===== src/rtl/serial_alu_seq_if.sv =====
// serial_alu_seq_if: operand/result valid-ready handshake bundle for the serial ALU
interface serial_alu_seq_if #(parameter int WIDTH = 8);
  logic             in_valid;
  logic             in_ready;
  logic [WIDTH-1:0] op_a;
  logic [WIDTH-1:0] op_b;
  logic             op_sub;
  logic             out_valid;
  logic             out_ready;
  logic [WIDTH-1:0] result;
  logic             carry_out;
  logic             overflow;
  logic             busy;
  modport master (
    output in_valid, op_a, op_b, op_sub, out_ready,
    input  in_ready, out_valid, result, carry_out, overflow, busy
  );
  modport slave (
    input  in_valid, op_a, op_b, op_sub, out_ready,
    output in_ready, out_valid, result, carry_out, overflow, busy
  );
endinterface


===== src/rtl/serial_alu_seq.sv =====
// serial_alu_seq: bit-serial add/subtract, one full-adder slice reused LSB first over WIDTH cycles
module serial_alu_seq #(
  parameter int WIDTH = 8,
  parameter int CNT_W = $clog2(WIDTH)
) (
  input logic clk,
  input logic rst_n,
  serial_alu_seq_if.slave bus
);
  typedef enum logic [1:0] {IDLE, RUN, DONE} state_t;
  state_t state, state_nx;
  logic [WIDTH-1:0] sh_a, sh_b, res;
  logic [CNT_W-1:0] count;
  logic carry, co, ov, last;
  logic h1, g1, s, c_n;
  // full adder built from two half adders plus carry OR
  assign h1 = sh_a[0] ^ sh_b[0];
  assign g1 = sh_a[0] & sh_b[0];
  assign s = h1 ^ carry;
  assign c_n = g1 | (h1 & carry);
  assign last = count == CNT_W'(WIDTH - 1);
  always_ff @(posedge clk or negedge rst_n)
    if (!rst_n) state <= IDLE;
    else state <= state_nx;
  always_comb begin
    state_nx = state;
    state_nx = state == IDLE ? (bus.in_valid ? RUN : IDLE) :
               state == RUN  ? (last ? DONE : RUN) :
               (bus.out_ready ? IDLE : DONE);
  end
  always_ff @(posedge clk or negedge rst_n)
    if (!rst_n) begin
      sh_a <= '0;
      sh_b <= '0;
      res <= '0;
      count <= '0;
      carry <= 1'b0;
      co <= 1'b0;
      ov <= 1'b0;
    end else if (state == IDLE && bus.in_valid) begin
      sh_a <= bus.op_a;
      sh_b <= bus.op_sub ? ~bus.op_b : bus.op_b;
      carry <= bus.op_sub;
      count <= '0;
      res <= '0;
    end else if (state == RUN) begin
      res <= {s, res[WIDTH-1:1]};
      sh_a <= sh_a >> 1;
      sh_b <= sh_b >> 1;
      carry <= c_n;
      if (!last) count <= count + 1'b1;
      if (last) begin
        ov <= carry ^ c_n;
        co <= c_n;
      end
    end
  assign bus.in_ready = state == IDLE;
  assign bus.out_valid = state == DONE;
  assign bus.busy = state != IDLE;
  assign bus.result = res;
  assign bus.carry_out = co;
  assign bus.overflow = ov;
endmodule


===== src/flat_wrapper.sv =====
// flat-port wrapper written by rule: the top's interface ports become plain ports
module serial_alu_seq_flat 
#(
  parameter int WIDTH = 8,
  parameter int CNT_W = $clog2(WIDTH)
)
  (clk, rst_n, bus_in_valid, bus_op_a, bus_op_b, bus_op_sub, bus_out_ready, bus_in_ready, bus_out_valid, bus_result, bus_carry_out, bus_overflow, bus_busy);
  serial_alu_seq_if #(.WIDTH(WIDTH)) bus_i ();
  input logic clk;
  input logic rst_n;
  input wire logic [$bits(bus_i.in_valid)-1:0] bus_in_valid;
  input wire logic [$bits(bus_i.op_a)-1:0] bus_op_a;
  input wire logic [$bits(bus_i.op_b)-1:0] bus_op_b;
  input wire logic [$bits(bus_i.op_sub)-1:0] bus_op_sub;
  input wire logic [$bits(bus_i.out_ready)-1:0] bus_out_ready;
  output wire logic [$bits(bus_i.in_ready)-1:0] bus_in_ready;
  output wire logic [$bits(bus_i.out_valid)-1:0] bus_out_valid;
  output wire logic [$bits(bus_i.result)-1:0] bus_result;
  output wire logic [$bits(bus_i.carry_out)-1:0] bus_carry_out;
  output wire logic [$bits(bus_i.overflow)-1:0] bus_overflow;
  output wire logic [$bits(bus_i.busy)-1:0] bus_busy;
  assign bus_i.in_valid = bus_in_valid;
  assign bus_i.op_a = bus_op_a;
  assign bus_i.op_b = bus_op_b;
  assign bus_i.op_sub = bus_op_sub;
  assign bus_i.out_ready = bus_out_ready;
  assign bus_in_ready = bus_i.in_ready;
  assign bus_out_valid = bus_i.out_valid;
  assign bus_result = bus_i.result;
  assign bus_carry_out = bus_i.carry_out;
  assign bus_overflow = bus_i.overflow;
  assign bus_busy = bus_i.busy;
  serial_alu_seq #(.WIDTH(WIDTH), .CNT_W(CNT_W)) u_core (.clk(clk), .rst_n(rst_n), .bus(bus_i));
endmodule

===== config.mk =====
export PLATFORM = asap7
export DESIGN_NAME = serial_alu_seq_flat
export DESIGN_NICKNAME = d
export VERILOG_FILES = /design/src/rtl/serial_alu_seq_if.sv /design/src/rtl/serial_alu_seq.sv /design/src/flat_wrapper.sv
export SDC_FILE = /design/constraint.sdc
export NUM_CORES = 1
export LEC_CHECK = 0
export BUFFER_PORTS_ARGS = -buffer_cell BUFx2_ASAP7_75t_R
export CORE_ASPECT_RATIO = 0.6
export CORE_MARGIN = 3
export CORE_UTILIZATION = 40
export CORNER = WC
export CTS_CLUSTER_DIAMETER = 50
export DETAILED_ROUTE_END_ITERATION = 8
export PLACE_DENSITY_LB_ADDON = 0.05
export SLEW_MARGIN = 20
export SYNTH_ARGS = -nofsm -noshare
export SYNTH_HDL_FRONTEND = slang
export SYNTH_SLANG_ARGS = --single-unit

===== constraint.sdc =====
# times in ps, capacitances in fF
create_clock -name clk -period 290 [get_ports clk]
set_input_delay 14.5 -clock clk [delete_from_list [all_inputs] [get_ports clk]]
set_output_delay 14.5 -clock clk [all_outputs]
set_load 1 [all_outputs]

# Word level (Yosys, flattened, before mapping)
# Cells that the tools add are included.
dict set report op_classes {
  shift 0
  add_sub_neg 1
  bitwise_logic 8
  mul 0
  n_lt_le_gt_ge 0
  n_eq_ne 4
  muxes 17
  reduce_logical 6
  n_div 0
}
# cell count
set ops {}
lappend ops {{$mux W8} 7}
lappend ops {{$mux W3} 3}
lappend ops {{$mux W2} 4}
lappend ops {{$not A8 Y8} 1}
lappend ops {{$reduce_bool A2 Y1} 2}
lappend ops {{$add A3 B1 Y3 const B} 1}
lappend ops {{$eq A3 B3 Y1 const B} 1}
lappend ops {{$mux W1} 3}
lappend ops {{$reduce_and A3 Y1} 1}
lappend ops {{$xor A1 B1 Y1} 3}
lappend ops {{$and A1 B1 Y1} 2}
lappend ops {{$eq A2 B1 Y1 const B} 1}
lappend ops {{$eq A2 B2 Y1 const B} 1}
lappend ops {{$logic_not A2 Y1} 1}
lappend ops {{$ne A2 B2 Y1 const B} 1}
lappend ops {{$reduce_and A2 Y1} 1}
lappend ops {{$logic_and A1 B1 Y1} 1}
lappend ops {{$not A1 Y1} 1}
lappend ops {{$or A1 B1 Y1} 1}
dict set report word_totals {
  ram_bits 0
  latch_bits 0
  memories 0
  out_inout_bits 13
  input_bits 21
  ff_bits 32
  romBits 0
}

# Depth between registers and ports, before layout
# Gate-level depths: netlist (run 1).
dict set report logic_depth {
  ltp_word 5
  ltp_mapped 5
  mapped_depth_nobuf 3
}

# Worst setup path after synthesis (run 1)
# No wires, ideal clock.
dict set report synth_timing {
  path_type {flip-flop to flip-flop}
  from {register u_core.state[1]}
  to {register u_core.carry}
  synth_period_minus_slack_ps 329.5
  arrival_time_ps 295.5
  setup_slack_ps -39.5
  required_ps 256.0
  setup_ps 34.0
  path_stages_with_launch 6
  path_buffers 2
  cell_sequence {DFFASRHQNx1 -> BUFx6f -> NAND3x2 -> BUFx12f -> OA21x2 -> AO21x2}
}
dict set report synth_between {
  elab_chain_len 3
}
# element line
set synth_rtl {}
lappend synth_rtl {{start: declaration} serial_alu_seq.sv:11} ;# state_t state, state_nx;
lappend synth_rtl {{start signal: assignment} serial_alu_seq.sv:24} ;# else state <= state_nx;
lappend synth_rtl {{$logic_not A2 Y1} serial_alu_seq.sv:40} ;# end else if (state == IDLE && bus.in_valid) begin
lappend synth_rtl {{$logic_and A1 B1 Y1} serial_alu_seq.sv:40}
lappend synth_rtl {{$mux W1 or $reduce_bool A2 Y1 (tied branches)} -}
lappend synth_rtl {{end signal: assignment} serial_alu_seq.sv:43} ;# carry <= bus.op_sub;
lappend synth_rtl {{end signal: assignment} serial_alu_seq.sv:50} ;# carry <= c_n;
lappend synth_rtl {{end: declaration} serial_alu_seq.sv:14} ;# logic carry, co, ov, last;
# Several ways; a longest one is shown, not always the timed one.
# A chain may end at the register's enable or synchronous reset.

# Worst setup path after layout (run 1)
dict set report layout_timing {
  from {register u_core.state[0]}
  to {register u_core.state[1]}
}
dict set report layout_between {
  elab_chain_len 3
}
# element line
set layout_rtl {}
lappend layout_rtl {{$eq A2 B1 Y1} serial_alu_seq.sv:28} ;# state == RUN ? (last ? DONE : RUN) :
lappend layout_rtl {{$mux W2} serial_alu_seq.sv:28}
lappend layout_rtl {{$mux W2 (*)} serial_alu_seq.sv:27} ;# state_nx = state == IDLE ? (bus.in_valid ? RUN : IDLE) :
lappend layout_rtl {{net u_core.state_nx[1]} serial_alu_seq.sv:11}
# The timed path passes the listed nets; every way through them passes the cells marked *.

==> impl_metrics.csv, run 1 <==
group,metric,value,unit
outcome,status,"complete, but fails checks",
global_route,grt_pass1_vias,1827,
global_route,gr-usage-all-layers,3.56,%
route,first_pass_iters,4,
min_path,min_path_type,"input port to register",
global_route,grt_pass1_wl,939,um
logic_synthesis,yosysTopAreaCell,"DFFASRHQNx1",
die,die_h,12.4,um
critical_path,cpLargestDelayFamily,"simple AND/OR/NAND/NOR gates",
finish,postLayoutCoreUtil,59.3,%
critical_path,critPathBufInv,2,
route,post_drt_wl_per_cell,1.94,um
clock_network,insertion_delay,79,ps
global_route,overflow,0,
sta,max_freq,2.95,GHz
sta,fin_crit,339,ps
logic_synthesis,yosysSeqAreaShare,44.1,%
route,dr.first_iter.drc_count,71,
critical_path,worst_setup_path_start_kind,"register",
pwr,swShare,34.7,%
route,vias,2067,
critical_path,slowest_delay,105,ps
die,start_util,43.5,%
finish,drive_above_1_share,54.9,%
logic_synthesis,syn_area_per_cell,0.156,um2
critical_path,crit_type,"register to register",
critical_path,r2r_slack,-49,ps
clock_network,cts_made_buffers,5,
finish,area_growth,36.3,%
logic_synthesis,yosysWarnings,1,
sta,hold_ws,5.19,ps
route,ant_nets,0,
sta,finClkSkew,4.89,ps
logic_synthesis,synthDistinctLibCells,33,
pwr,peakVddDrop,0.00955,V
route,vias_per_cell,6.30,
pwr,combPwrFrac,62.3,%
clock_network,cts_root_buffer,"BUFx4",
pwr,switching_power,0.251,mW
placed_design,gp_congestion,0.500,
pwr,intPower,0.471,mW
clock_network,cts_tree,"done",
critical_path,slowest_stage,"DFFASRHQNx1",
critical_path,critical_path_arrival,386,ps
finish,diodes,0,
finish,fin_nets,305,
sta,max-slew-margin-rel,30.2,%
pwr,pwr-share-clk,10.9,%
sta,hold_violations,0,
logic_synthesis,ys.flop_type,"DFFASRHQNx1",
clock_network,cts_sinks,32,
logic_synthesis,synth_area_leaders,"DFFASRHQNx1 (44%), AO21x2 (6.7%), AO31x2 (5.9%)",
placed_design,portBuffers,33,
finish,final_cells,328,
critical_path,endpoint_kind,"register",
logic_synthesis,synth_cells,176,
logic_synthesis,ys_ff_latch,32,
die,row_count,22,
die,ios,34,
die,fp.dieArea,208,um2
sta,finalSetupViolCount,35,
die,die_w,16.7,um
placed_design,dp_hpwl,449,um
global_route,grt_max_degree,33,
die,coreArea,63.2,um2
critical_path,cp_max_fo,6,
critical_path,worstPathCellList,"BUFx6f > BUFx12f > OR4x1 > OR2x2 > OAI21x1",
clock_network,cts.clk_slew.worst_paths,32,ps
route,drcViolationCount,0,
logic_synthesis,synth_top_area_share,44.1,%
sta,fin_crit_sh,117,%
sta,setup_tns,-1421,ps
clock_network,clock_path_buffers,2,
finish,layout_commonest_cell,"BUFx2",
logic_synthesis,synth-async-reset-ratio,100,%
pwr,leakage,422,nW
sta,rsz0062_at_grt,"yes",
placed_design,dp.cells,295,
critical_path,cp.required,338,ps
logic_synthesis,syn_area,27.5,um2
sta,tightest_slew,223,ps
sta,slew_viol_final,0,
route,wl,635,um
pwr,p_seq_share,26.8,%
outcome,violations,"setup timing",
job,cap_violations,0,
pwr,power.density,19300,nW/um2
sta,finalWorstSetupSlack,-48.6,ps
finish,final_cell_mix,"BUFx2 (59), DFFASRHQNx1 (32), TIEHIx1 (32)",
clock_network,htree_levels,2,
==> flip-flops by register name (all words and copies together), names as in the netlist <==
| signal | cells |
|---|---|
| u_core.bus.carry_out | 1 |
| u_core.bus.overflow | 1 |
| u_core.bus.result | 8 |
| u_core.carry | 1 |
| u_core.count | 3 |
| u_core.sh_a | 8 |
| u_core.sh_b | 8 |
| u_core.state | 2 |
==> cell usage after synthesis, types with 2 or more instances <==
cell and count:
AO21x2 18, OAI21x1 4, XOR2x2 8, BUFx2 5, OA21x2 3, OR3x1 8
AND2x2 9, BUFx5 2, OA211x2 12, AO31x2 7, AO32x1 8, INVx1 29
BUFx6f 3, OR4x1 3, BUFx12f 2, AO21x1 7, DFFASRHQNx1 32
==> worst register-to-register path, delay by kind of cell (launching register included) <==
kind,cells,stage delay (ps)
flip-flops,1,105
buffers and inverters,2,71
AO/OA/AOI/OAI,1,15
AND/OR/NAND/NOR,2,116
==> power groups by stage <==
stage | registers (mW) | clock network (mW) | logic [mW]
floorplan | 0.204 | 0 | 0.313
global placement | 0.196 | 0 | 0.383
detailed placement | 0.196 | 0 | 0.386
CTS | 0.194 | 0.0800 | 0.411
global route | 0.197 | 0.0838 | 0.472
finish | 0.194 | 0.0791 | 0.450
==> layer usage <==
metal / routed length (um) / share of wire, % / track usage (%) / up-vias
M4: 73 / 11 / 1.92 / 31
M3: 286 / 45 / 6.33 / 124
M5: 43 / 6.8 / 1.65 / 2
M2: 231 / 36 / 7.57 / 1131
M7: 0 / 0 / 0 / -
M1: - / - / - / 779
M6: 0 / 0 / 0 / 0
==> timing repair <==
action,4_1_cts,5_1_grt
setup buffers,1,7
cloned,1,2
setup endpoints to repair,35,35
pin swaps,8,6
hold endpoints to repair,41,1
resized for setup,15,17
hold buffers,13,1
==> final timing paths <==
kind / from / end / depth (start not counted)
setup / recovery: u_core.state[0] / u_core.state[1] / 5
hold / removal: bus_op_b[7] / u_core.sh_b[7] / 3
setup reg to reg: u_core.state[0] / u_core.state[1] / 5
hold reg to reg: u_core.bus.overflow / u_core.bus.overflow / 2
max in group asynchronous: rst_n / u_core.sh_b[7] / 3
min in group asynchronous: rst_n / u_core.sh_b[4] / 3
==> area by class of cell <==
cell class / count / area, um2
clock inverters: 1 / 0.0729
inverters: 32 / 1.95
repair buffers: 81 / 7.42
clock buffers: 7 / 0.860
flip-flops and latches: 32 / 12.1
well taps: 44 / 1.28
multi-input cells: 99 / 12.4
tie cells: 32 / 1.40
fillers: 347 / 25.7
==> cell families (layout without fill, tap and decap cells) <==
kind of cell             Yosys count  after routing  share of synthesized area [%]
AND/OR/NAND/NOR                   27             29                           10.0
buffers and inverters             46            121                           13.2
adder cells (fa/ha/maj)            1              1                          0.742
AO/OA/AOI/OAI                     60             60                           26.6
flip-flops                        32             32                           44.1
other                              1             32                          0.159
XOR/XNOR                           9              9                           5.25
==> per-stage QoR <==
step                power [mW]  setup WS [ps]  cell area [um2]
floorplan                0.517          -39.2             29.3
global placement         0.578          -19.7             33.3
detailed placement       0.583          -25.1             33.3
CTS                      0.685          -49.7             35.9
global route             0.753          -57.5             37.5
finish                   0.723          -48.6             37.5
Note: power is estimated with default switching activity, not from simulation.
==> inputs of run 2 (changes only) <==
--- a/config.mk
+++ b/config.mk
@@ -5,7 +5,7 @@
 export SDC_FILE = /design/constraint.sdc
 export NUM_CORES = 1
 export LEC_CHECK = 0
-export BUFFER_PORTS_ARGS = -buffer_cell BUFx2_ASAP7_75t_R
+export BUFFER_PORTS_ARGS = -buffer_cell BUFx4_ASAP7_75t_R
 export CORE_ASPECT_RATIO = 0.6
 export CORE_MARGIN = 3
 export CORE_UTILIZATION = 40
==> run 2 against run 1 <==
Effect of this change: the flow still finishes with violations (setup timing); critical path depth grew 1; sequential power is essentially flat; non-clock buffer count shrank 11.
==> impl_metrics.csv, run 2 (synthesis results as in run 1) <==
group,metric,value,unit
outcome,status,"complete, but fails checks",
outcome,violations,"setup timing",
route,wl,632,um
critical_path,worstPathCellList,"BUFx6f > BUFx12f > NAND3x2 > BUFx6f > OA211x2 > AO21x2",
die,die_h,12.4,um
route,post_drt_wl_per_cell,2.01,um
finish,multi_input_area,12.4,um2
finish,seq_area,12.1,um2
route,vias_per_cell,6.49,
critical_path,ff2ff_path_depth,6,
route,first_pass_iters,2,
die,die_w,16.7,um
critical_path,crit_type,"register to register",
critical_path,slowest_delay,102,ps
sta,max-slew-margin-rel,28.0,%
clock_network,cts_root_buffer,"BUFx4",
route,drcViolationCount,0,
pwr,swShare,34.2,%
sta,fin_crit,333,ps
sta,hold_violations,0,
global_route,grt_pass1_wl,987,um
die,row_count,22,
finish,fillers,316,
critical_path,cpLargestDelayFamily,"buffers and inverters",
finish,diodes,0,
die,ios,34,
clock_network,cts_sinks,32,
critical_path,critPathBufInv,3,
placed_design,dp_hpwl,457,um
placed_design,dp.cells,294,
pwr,intPower,0.478,mW
pwr,peakVddDrop,0.0103,V
sta,finalSetupViolCount,35,
critical_path,slowest_stage,"DFFASRHQNx1",
placed_design,gp_congestion,0.509,
sta,finClkSkew,4.28,ps
placed_design,postPlaceCellArea,34.3,um2
clock_network,clock_path_buffers,2,
global_route,grt_pass1_vias,1896,
placed_design,portBuffers,33,
job,cap_violations,0,
route,vias,2044,
clock_network,htree_levels,2,
critical_path,critical_path_arrival,382,ps
min_path,min_path_type,"input port to register",
placed_design,dp_worst_setup_slack,-15.2,ps
route,ant_nets,0,
global_route,grt_max_degree,33,
min_path,hold_depth,4,
pwr,power,0.727,mW
clock_network,cts_tree,"done",
route,dr.first_iter.drc_count,61,
pwr,combPwrFrac,63.0,%
global_route,gr-usage-all-layers,3.70,%
critical_path,critPathMostFrequentCell,"BUFx6f",
finish,area_growth,36.6,%
clock_network,cts_made_buffers,5,
sta,slew_viol_final,0,
pwr,p_seq_share,26.6,%
pwr,leakage,445,nW
sta,tightest_slew,230,ps
clock_network,cts.clk_slew.worst_paths,29,ps
global_route,overflow,0,
critical_path,cp_num_cells,6,
finish,postLayoutCoreUtil,59.5,%
sta,finalWorstSetupSlack,-43.1,ps
critical_path,cp_max_fo,6,
finish,fin_nets,293,
sta,max_freq,3.00,GHz
clock_network,insertion_delay,78,ps
critical_path,worst_setup_path_start_kind,"register",
die,fp.dieArea,208,um2
critical_path,endpoint_kind,"register",
sta,fin_crit_sh,115,%
finish,final_cell_mix,"BUFx4 (35), DFFASRHQNx1 (32), TIEHIx1 (32)",
critical_path,cp.required,339,ps
pwr,switching_power,0.249,mW
finish,layout_commonest_cell,"BUFx4",
finish,drive_above_1_share,53.1,%
finish,final_cells,315,
die,coreArea,63.2,um2
sta,rsz0062_at_grt,"yes",
die,start_util,43.5,%
pwr,pwr-share-clk,10.4,%
finish,final_area,37.6,um2
pwr,power.density,19400,nW/um2
-- run 2: cell types whose count changed in the layout (fill, tap and decap cells not counted), moves of 2 or more --
cell / previous run / this run
BUFx2: 59 / 18
BUFx3: 9 / 6
AND3x2: 2 / 0
BUFx4: 5 / 35
BUFx6f: 8 / 13
-- run 2: layout make-up --
type	count	area share [%]
tap	44	3.41
timing repair buffer	70	20.2
inverter	32	5.16
multi-input combinational	98	32.9
clock buffer	7	2.29
sequential	32	32.3
tie	32	3.73
-- run 2: path summary, 6_finish.rpt --
path | to | startpoint | slack (ps)
max in group asynchronous | u_core.carry | rst_n | 205
max reg2reg | u_core.bus.result[6] | u_core.state[1] | -43
min | u_core.state[1] | bus_out_ready | 4
max | u_core.bus.result[6] | u_core.state[1] | -43
min in group asynchronous | u_core.sh_b[4] | rst_n | 25
min reg2reg | u_core.bus.overflow | u_core.bus.overflow | 105
-- run 2: power by group through the flow --
stage                     Sequential (mW)  Combinational [mW]  Clock (mW)
after floorplan                     0.204               0.313           0
after global placement              0.196               0.396           0
after detailed placement            0.196               0.400           0
after CTS                           0.194               0.454      0.0758
after global routing                0.196               0.479      0.0788
final                               0.193               0.458      0.0753
-- run 2: worst register-to-register path: stages (launching register included) --
cell	delay, ps
DFFASRHQNx1	102
BUFx6f	41
BUFx12f	28
NAND3x2	32
BUFx6f	37
OA211x2	40
AO21x2	25
-- run 2: per-stage QoR --
stage                     TNS [ps]  hold WS, ps
after floorplan               -620        -13.7
after global placement        -236         41.5
after detailed placement      -318         41.8
after CTS                    -1173         2.68
after global routing         -1351         1.83
final                        -1149         3.97
-- run 2: per-layer routing --
layer | vias to the layer above | routed length [um] | global-route usage, %
M3 | 126 | 295 | 7.10
M1 | 751 | - | -
M6 | 0 | 0 | 0
M7 | - | 0 | 0
M4 | 26 | 66 | 2.03
M5 | 0 | 31 | 1.08
M2 | 1141 | 238 | 7.79
-- run 2: timing repair --
item	in CTS	in global routing
gates resized for setup	36	1
endpoints found under the hold margin	34	0
gates cloned	2	0
endpoints found under the setup margin	34	35
setup buffers	6	1
pin swaps	4	4
hold buffers	5	0
==> inputs of run 3 (changes only) <==
--- a/config.mk
+++ b/config.mk
@@ -5,13 +5,14 @@
 export SDC_FILE = /design/constraint.sdc
 export NUM_CORES = 1
 export LEC_CHECK = 0
-export BUFFER_PORTS_ARGS = -buffer_cell BUFx4_ASAP7_75t_R
+export ABC_AREA = 1
 export CORE_ASPECT_RATIO = 0.6
 export CORE_MARGIN = 3
 export CORE_UTILIZATION = 40
 export CORNER = WC
 export CTS_CLUSTER_DIAMETER = 50
 export DETAILED_ROUTE_END_ITERATION = 8
+export DONT_BUFFER_PORTS = 1
 export PLACE_DENSITY_LB_ADDON = 0.05
 export SLEW_MARGIN = 20
 export SYNTH_ARGS = -nofsm -noshare
==> run 3 against run 2 <==
Effect of this change: cell count is 2.2% higher; maximum frequency up 4.3%; the run ends with hold timing, setup timing unresolved; routed wire length is 10% lower; die area is 2.6% lower; critical endpoint is now u_core.sh_b[1]; cell area down 4.4%; global-route usage decreased by 0.22 points; via count down 9.6%; area after synthesis shrank 4.4%.
==> impl_metrics.csv, run 3 <==
group,metric,value,unit
sta,hold_violations,14,
logic_synthesis,yosysTopAreaCell,"DFFASRHQNx1",
sta,fin_crit,319,ps
route,drcViolationCount,0,
logic_synthesis,syn_area_per_cell,0.155,um2
die,coreArea,61.9,um2
finish,layout_commonest_cell,"BUFx2",
clock_network,cts_sinks,32,
logic_synthesis,syn_area,26.3,um2
global_route,grt_pass1_wl,896,um
logic_synthesis,synth_area_leaders,"DFFASRHQNx1 (46%), NAND2x1 (8.0%), AO22x2 (5.0%)",
finish,fillers,346,
clock_network,cts.clk_slew.worst_paths,46,ps
die,start_util,42.5,%
job,cap_violations,0,
placed_design,portBuffers,0,
sta,max-slew-margin-rel,61.7,%
global_route,overflow,0,
critical_path,slowest_stage,"DFFASRHQNx1",
pwr,peakVddDrop,0.00917,V
sta,fin_crit_sh,110,%
global_route,grt_max_degree,19,
min_path,min-delay-start,"bus_in_valid",
route,wl,569,um
critical_path,critPathMostFrequentCell,"BUFx6f",
logic_synthesis,synth-async-reset-ratio,100,%
pwr,power.density,17500,nW/um2
die,die_w,16.5,um
global_route,grt_pass1_vias,1764,
sta,tightest_slew,122,ps
critical_path,worstPathCellList,"BUFx6f > BUFx6f > NAND3x2 > BUFx6f > NOR2x1 > OAI21x1",
clock_network,cts_root_buffer,"BUFx2",
route,dr.first_iter.drc_count,23,
logic_synthesis,synth_top_area_share,46.1,%
critical_path,slowest_delay,106,ps
die,fp.dieArea,202,um2
clock_network,insertion_delay,75,ps
global_route,gr-usage-all-layers,3.48,%
finish,fin_nets,299,
critical_path,critical_path_arrival,365,ps
die,ios,34,
placed_design,dp_hpwl,404,um
logic_synthesis,synth_cells,170,
clock_network,clock_path_buffers,2,
finish,final_cell_mix,"BUFx2 (67), DFFASRHQNx1 (32), TIEHIx1 (32)",
finish,diodes,0,
critical_path,cp.required,336,ps
route,first_pass_iters,3,
critical_path,crit_start,"u_core.state[1]",
sta,rsz0062_at_grt,"yes",
critical_path,endpoint_kind,"register",
clock_network,htree_levels,2,
clock_network,cts_hold_buffers,49,
logic_synthesis,yosysMostFrequentCell,"DFFASRHQNx1",
finish,drive_above_1_share,47.8,%
sta,finClkSkew,7.61,ps
route,ant_nets,0,
placed_design,gp_congestion,0.544,
finish,multi_input_area,12.6,um2
logic_synthesis,yosysSeqAreaShare,46.1,%
die,die_h,12.3,um
sta,finalWorstSetupSlack,-29.3,ps
critical_path,cp_max_fo,8,
finish,final_cells,322,
finish,seq_area,12.1,um2
finish,area_growth,36.5,%
critical_path,crit_type,"register to register",
logic_synthesis,ys_ff_latch,32,
outcome,status,"complete, but fails checks",
logic_synthesis,ys.flop_type,"DFFASRHQNx1",
placed_design,dp.cells,257,
clock_network,cts_tree,"done",
placed_design,dp_worst_setup_slack,-13.4,ps
critical_path,worst_setup_path_start_kind,"register",
sta,max_freq,3.13,GHz
sta,hold_ws,-16.6,ps
route,vias,1848,
clock_network,cts_made_buffers,5,
critical_path,cpLargestDelayFamily,"buffers and inverters",
logic_synthesis,synthTopCellsByCount,"DFFASRHQNx1 (32), INVx1 (24), NAND2x1 (24)",
logic_synthesis,synthDistinctLibCells,29,
min_path,min_path_type,"input port to register",
sta,slew_viol_final,0,
route,post_drt_wl_per_cell,1.77,um
outcome,violations,"hold timing, setup timing",
sta,finalSetupViolCount,32,
die,row_count,22,
critical_path,timing.rr.start,"u_core.state[1]",
critical_path,critPathBufInv,3,
logic_synthesis,yosysWarnings,1,
pwr,leakage,348,nW
route,vias_per_cell,5.74,
run 3: cell type report:
type | count | area share (%)
Inverter | 27 | 3.69
Multi-Input combinational cell | 104 | 35.0
Tap cell | 44 | 3.57
Tie cell | 32 | 3.90
Clock buffer | 8 | 2.64
Sequential cell | 32 | 33.8
Timing Repair Buffer | 75 | 17.4
run 3: kinds of logic (layout without fill, tap and decap cells):
kind of cell,after synthesis,after routing,share of synthesized area (%)
adders and majority gates,1,1,0.776
AOI/OAI and AO/OA,34,34,15.8
DFF,32,32,46.1
buffers and inverters,33,110,6.98
and+or+nand+nor,59,59,24.1
xor gates and xnor gates,10,10,6.10
other,1,32,0.166
run 3: what timing repair did:
action / CTS / global route
gates resized for setup: 10 / 2
hold endpoints to repair: 54 / 17
setup buffers: 6 / 0
setup endpoints to repair: 32 / 33
pin swaps: 4 / 5
gates cloned: 2 / 0
run 3: worst paths after layout:
path / cells after the start / to / slack, ps
max in group asynchronous: 5 / u_core.count[1] / 146
worst min-delay path: 4 / u_core.count[0] / -17
worst min register to register: 1 / u_core.bus.overflow / 80
worst max register to register: 6 / u_core.sh_b[1] / -29
worst max-delay path: 6 / u_core.sh_b[1] / -29
min in group asynchronous: 4 / u_core.sh_b[4] / 11
run 3: where the power goes:
| group | switching [mW] | total (mW) | internal [mW] | leakage [nW] |
|---|---|---|---|---|
| registers | 0.0235 | 0.188 | 0.164 | 70.0 |
| clock network | 0.0343 | 0.0797 | 0.0453 | 16.5 |
| logic | 0.188 | 0.360 | 0.172 | 262 |
run 3: stage by stage:
| stage | cell area [um2] | util [%] | hold slack (ps) | power, mW | TNS (ps) |
|---|---|---|---|---|---|
| after detailed placement | 30.2 | 48.8 | -11.9 | 0.510 | -139 |
| final | 35.9 | 58.0 | -16.6 | 0.627 | -676 |
| after CTS | 35.8 | 57.8 | -21.1 | 0.629 | -737 |
| after global placement | 30.2 | 48.8 | -12.1 | 0.506 | -72.2 |
| after global routing | 35.9 | 58.0 | -21.2 | 0.653 | -1052 |
| after floorplan | 27.8 | - | -13.7 | 0.449 | -1352 |
run 3: tightest hold or removal path, delay by kind of cell:
| family | cells | cell delay, ps |
|---|---|---|
| and+or+nand+nor | 2 | 27 |
| AOI/OAI and AO/OA | 1 | 25 |
| buffers and inverters | 1 | 20 |
run 3: per-layer routing:
| metal | share of wire [%] | wire length [um] | up-vias | track usage, % |
|---|---|---|---|---|
| M6 | 0 | 0 | 0 | 0 |
| M2 | 39 | 224 | 1024 | 7.62 |
| M7 | 0 | 0 | - | 0 |
| M4 | 9.1 | 52 | 27 | 1.74 |
| M5 | 6.5 | 37 | 0 | 1.35 |
| M3 | 45 | 254 | 87 | 6.32 |
| M1 | - | - | 710 | - |
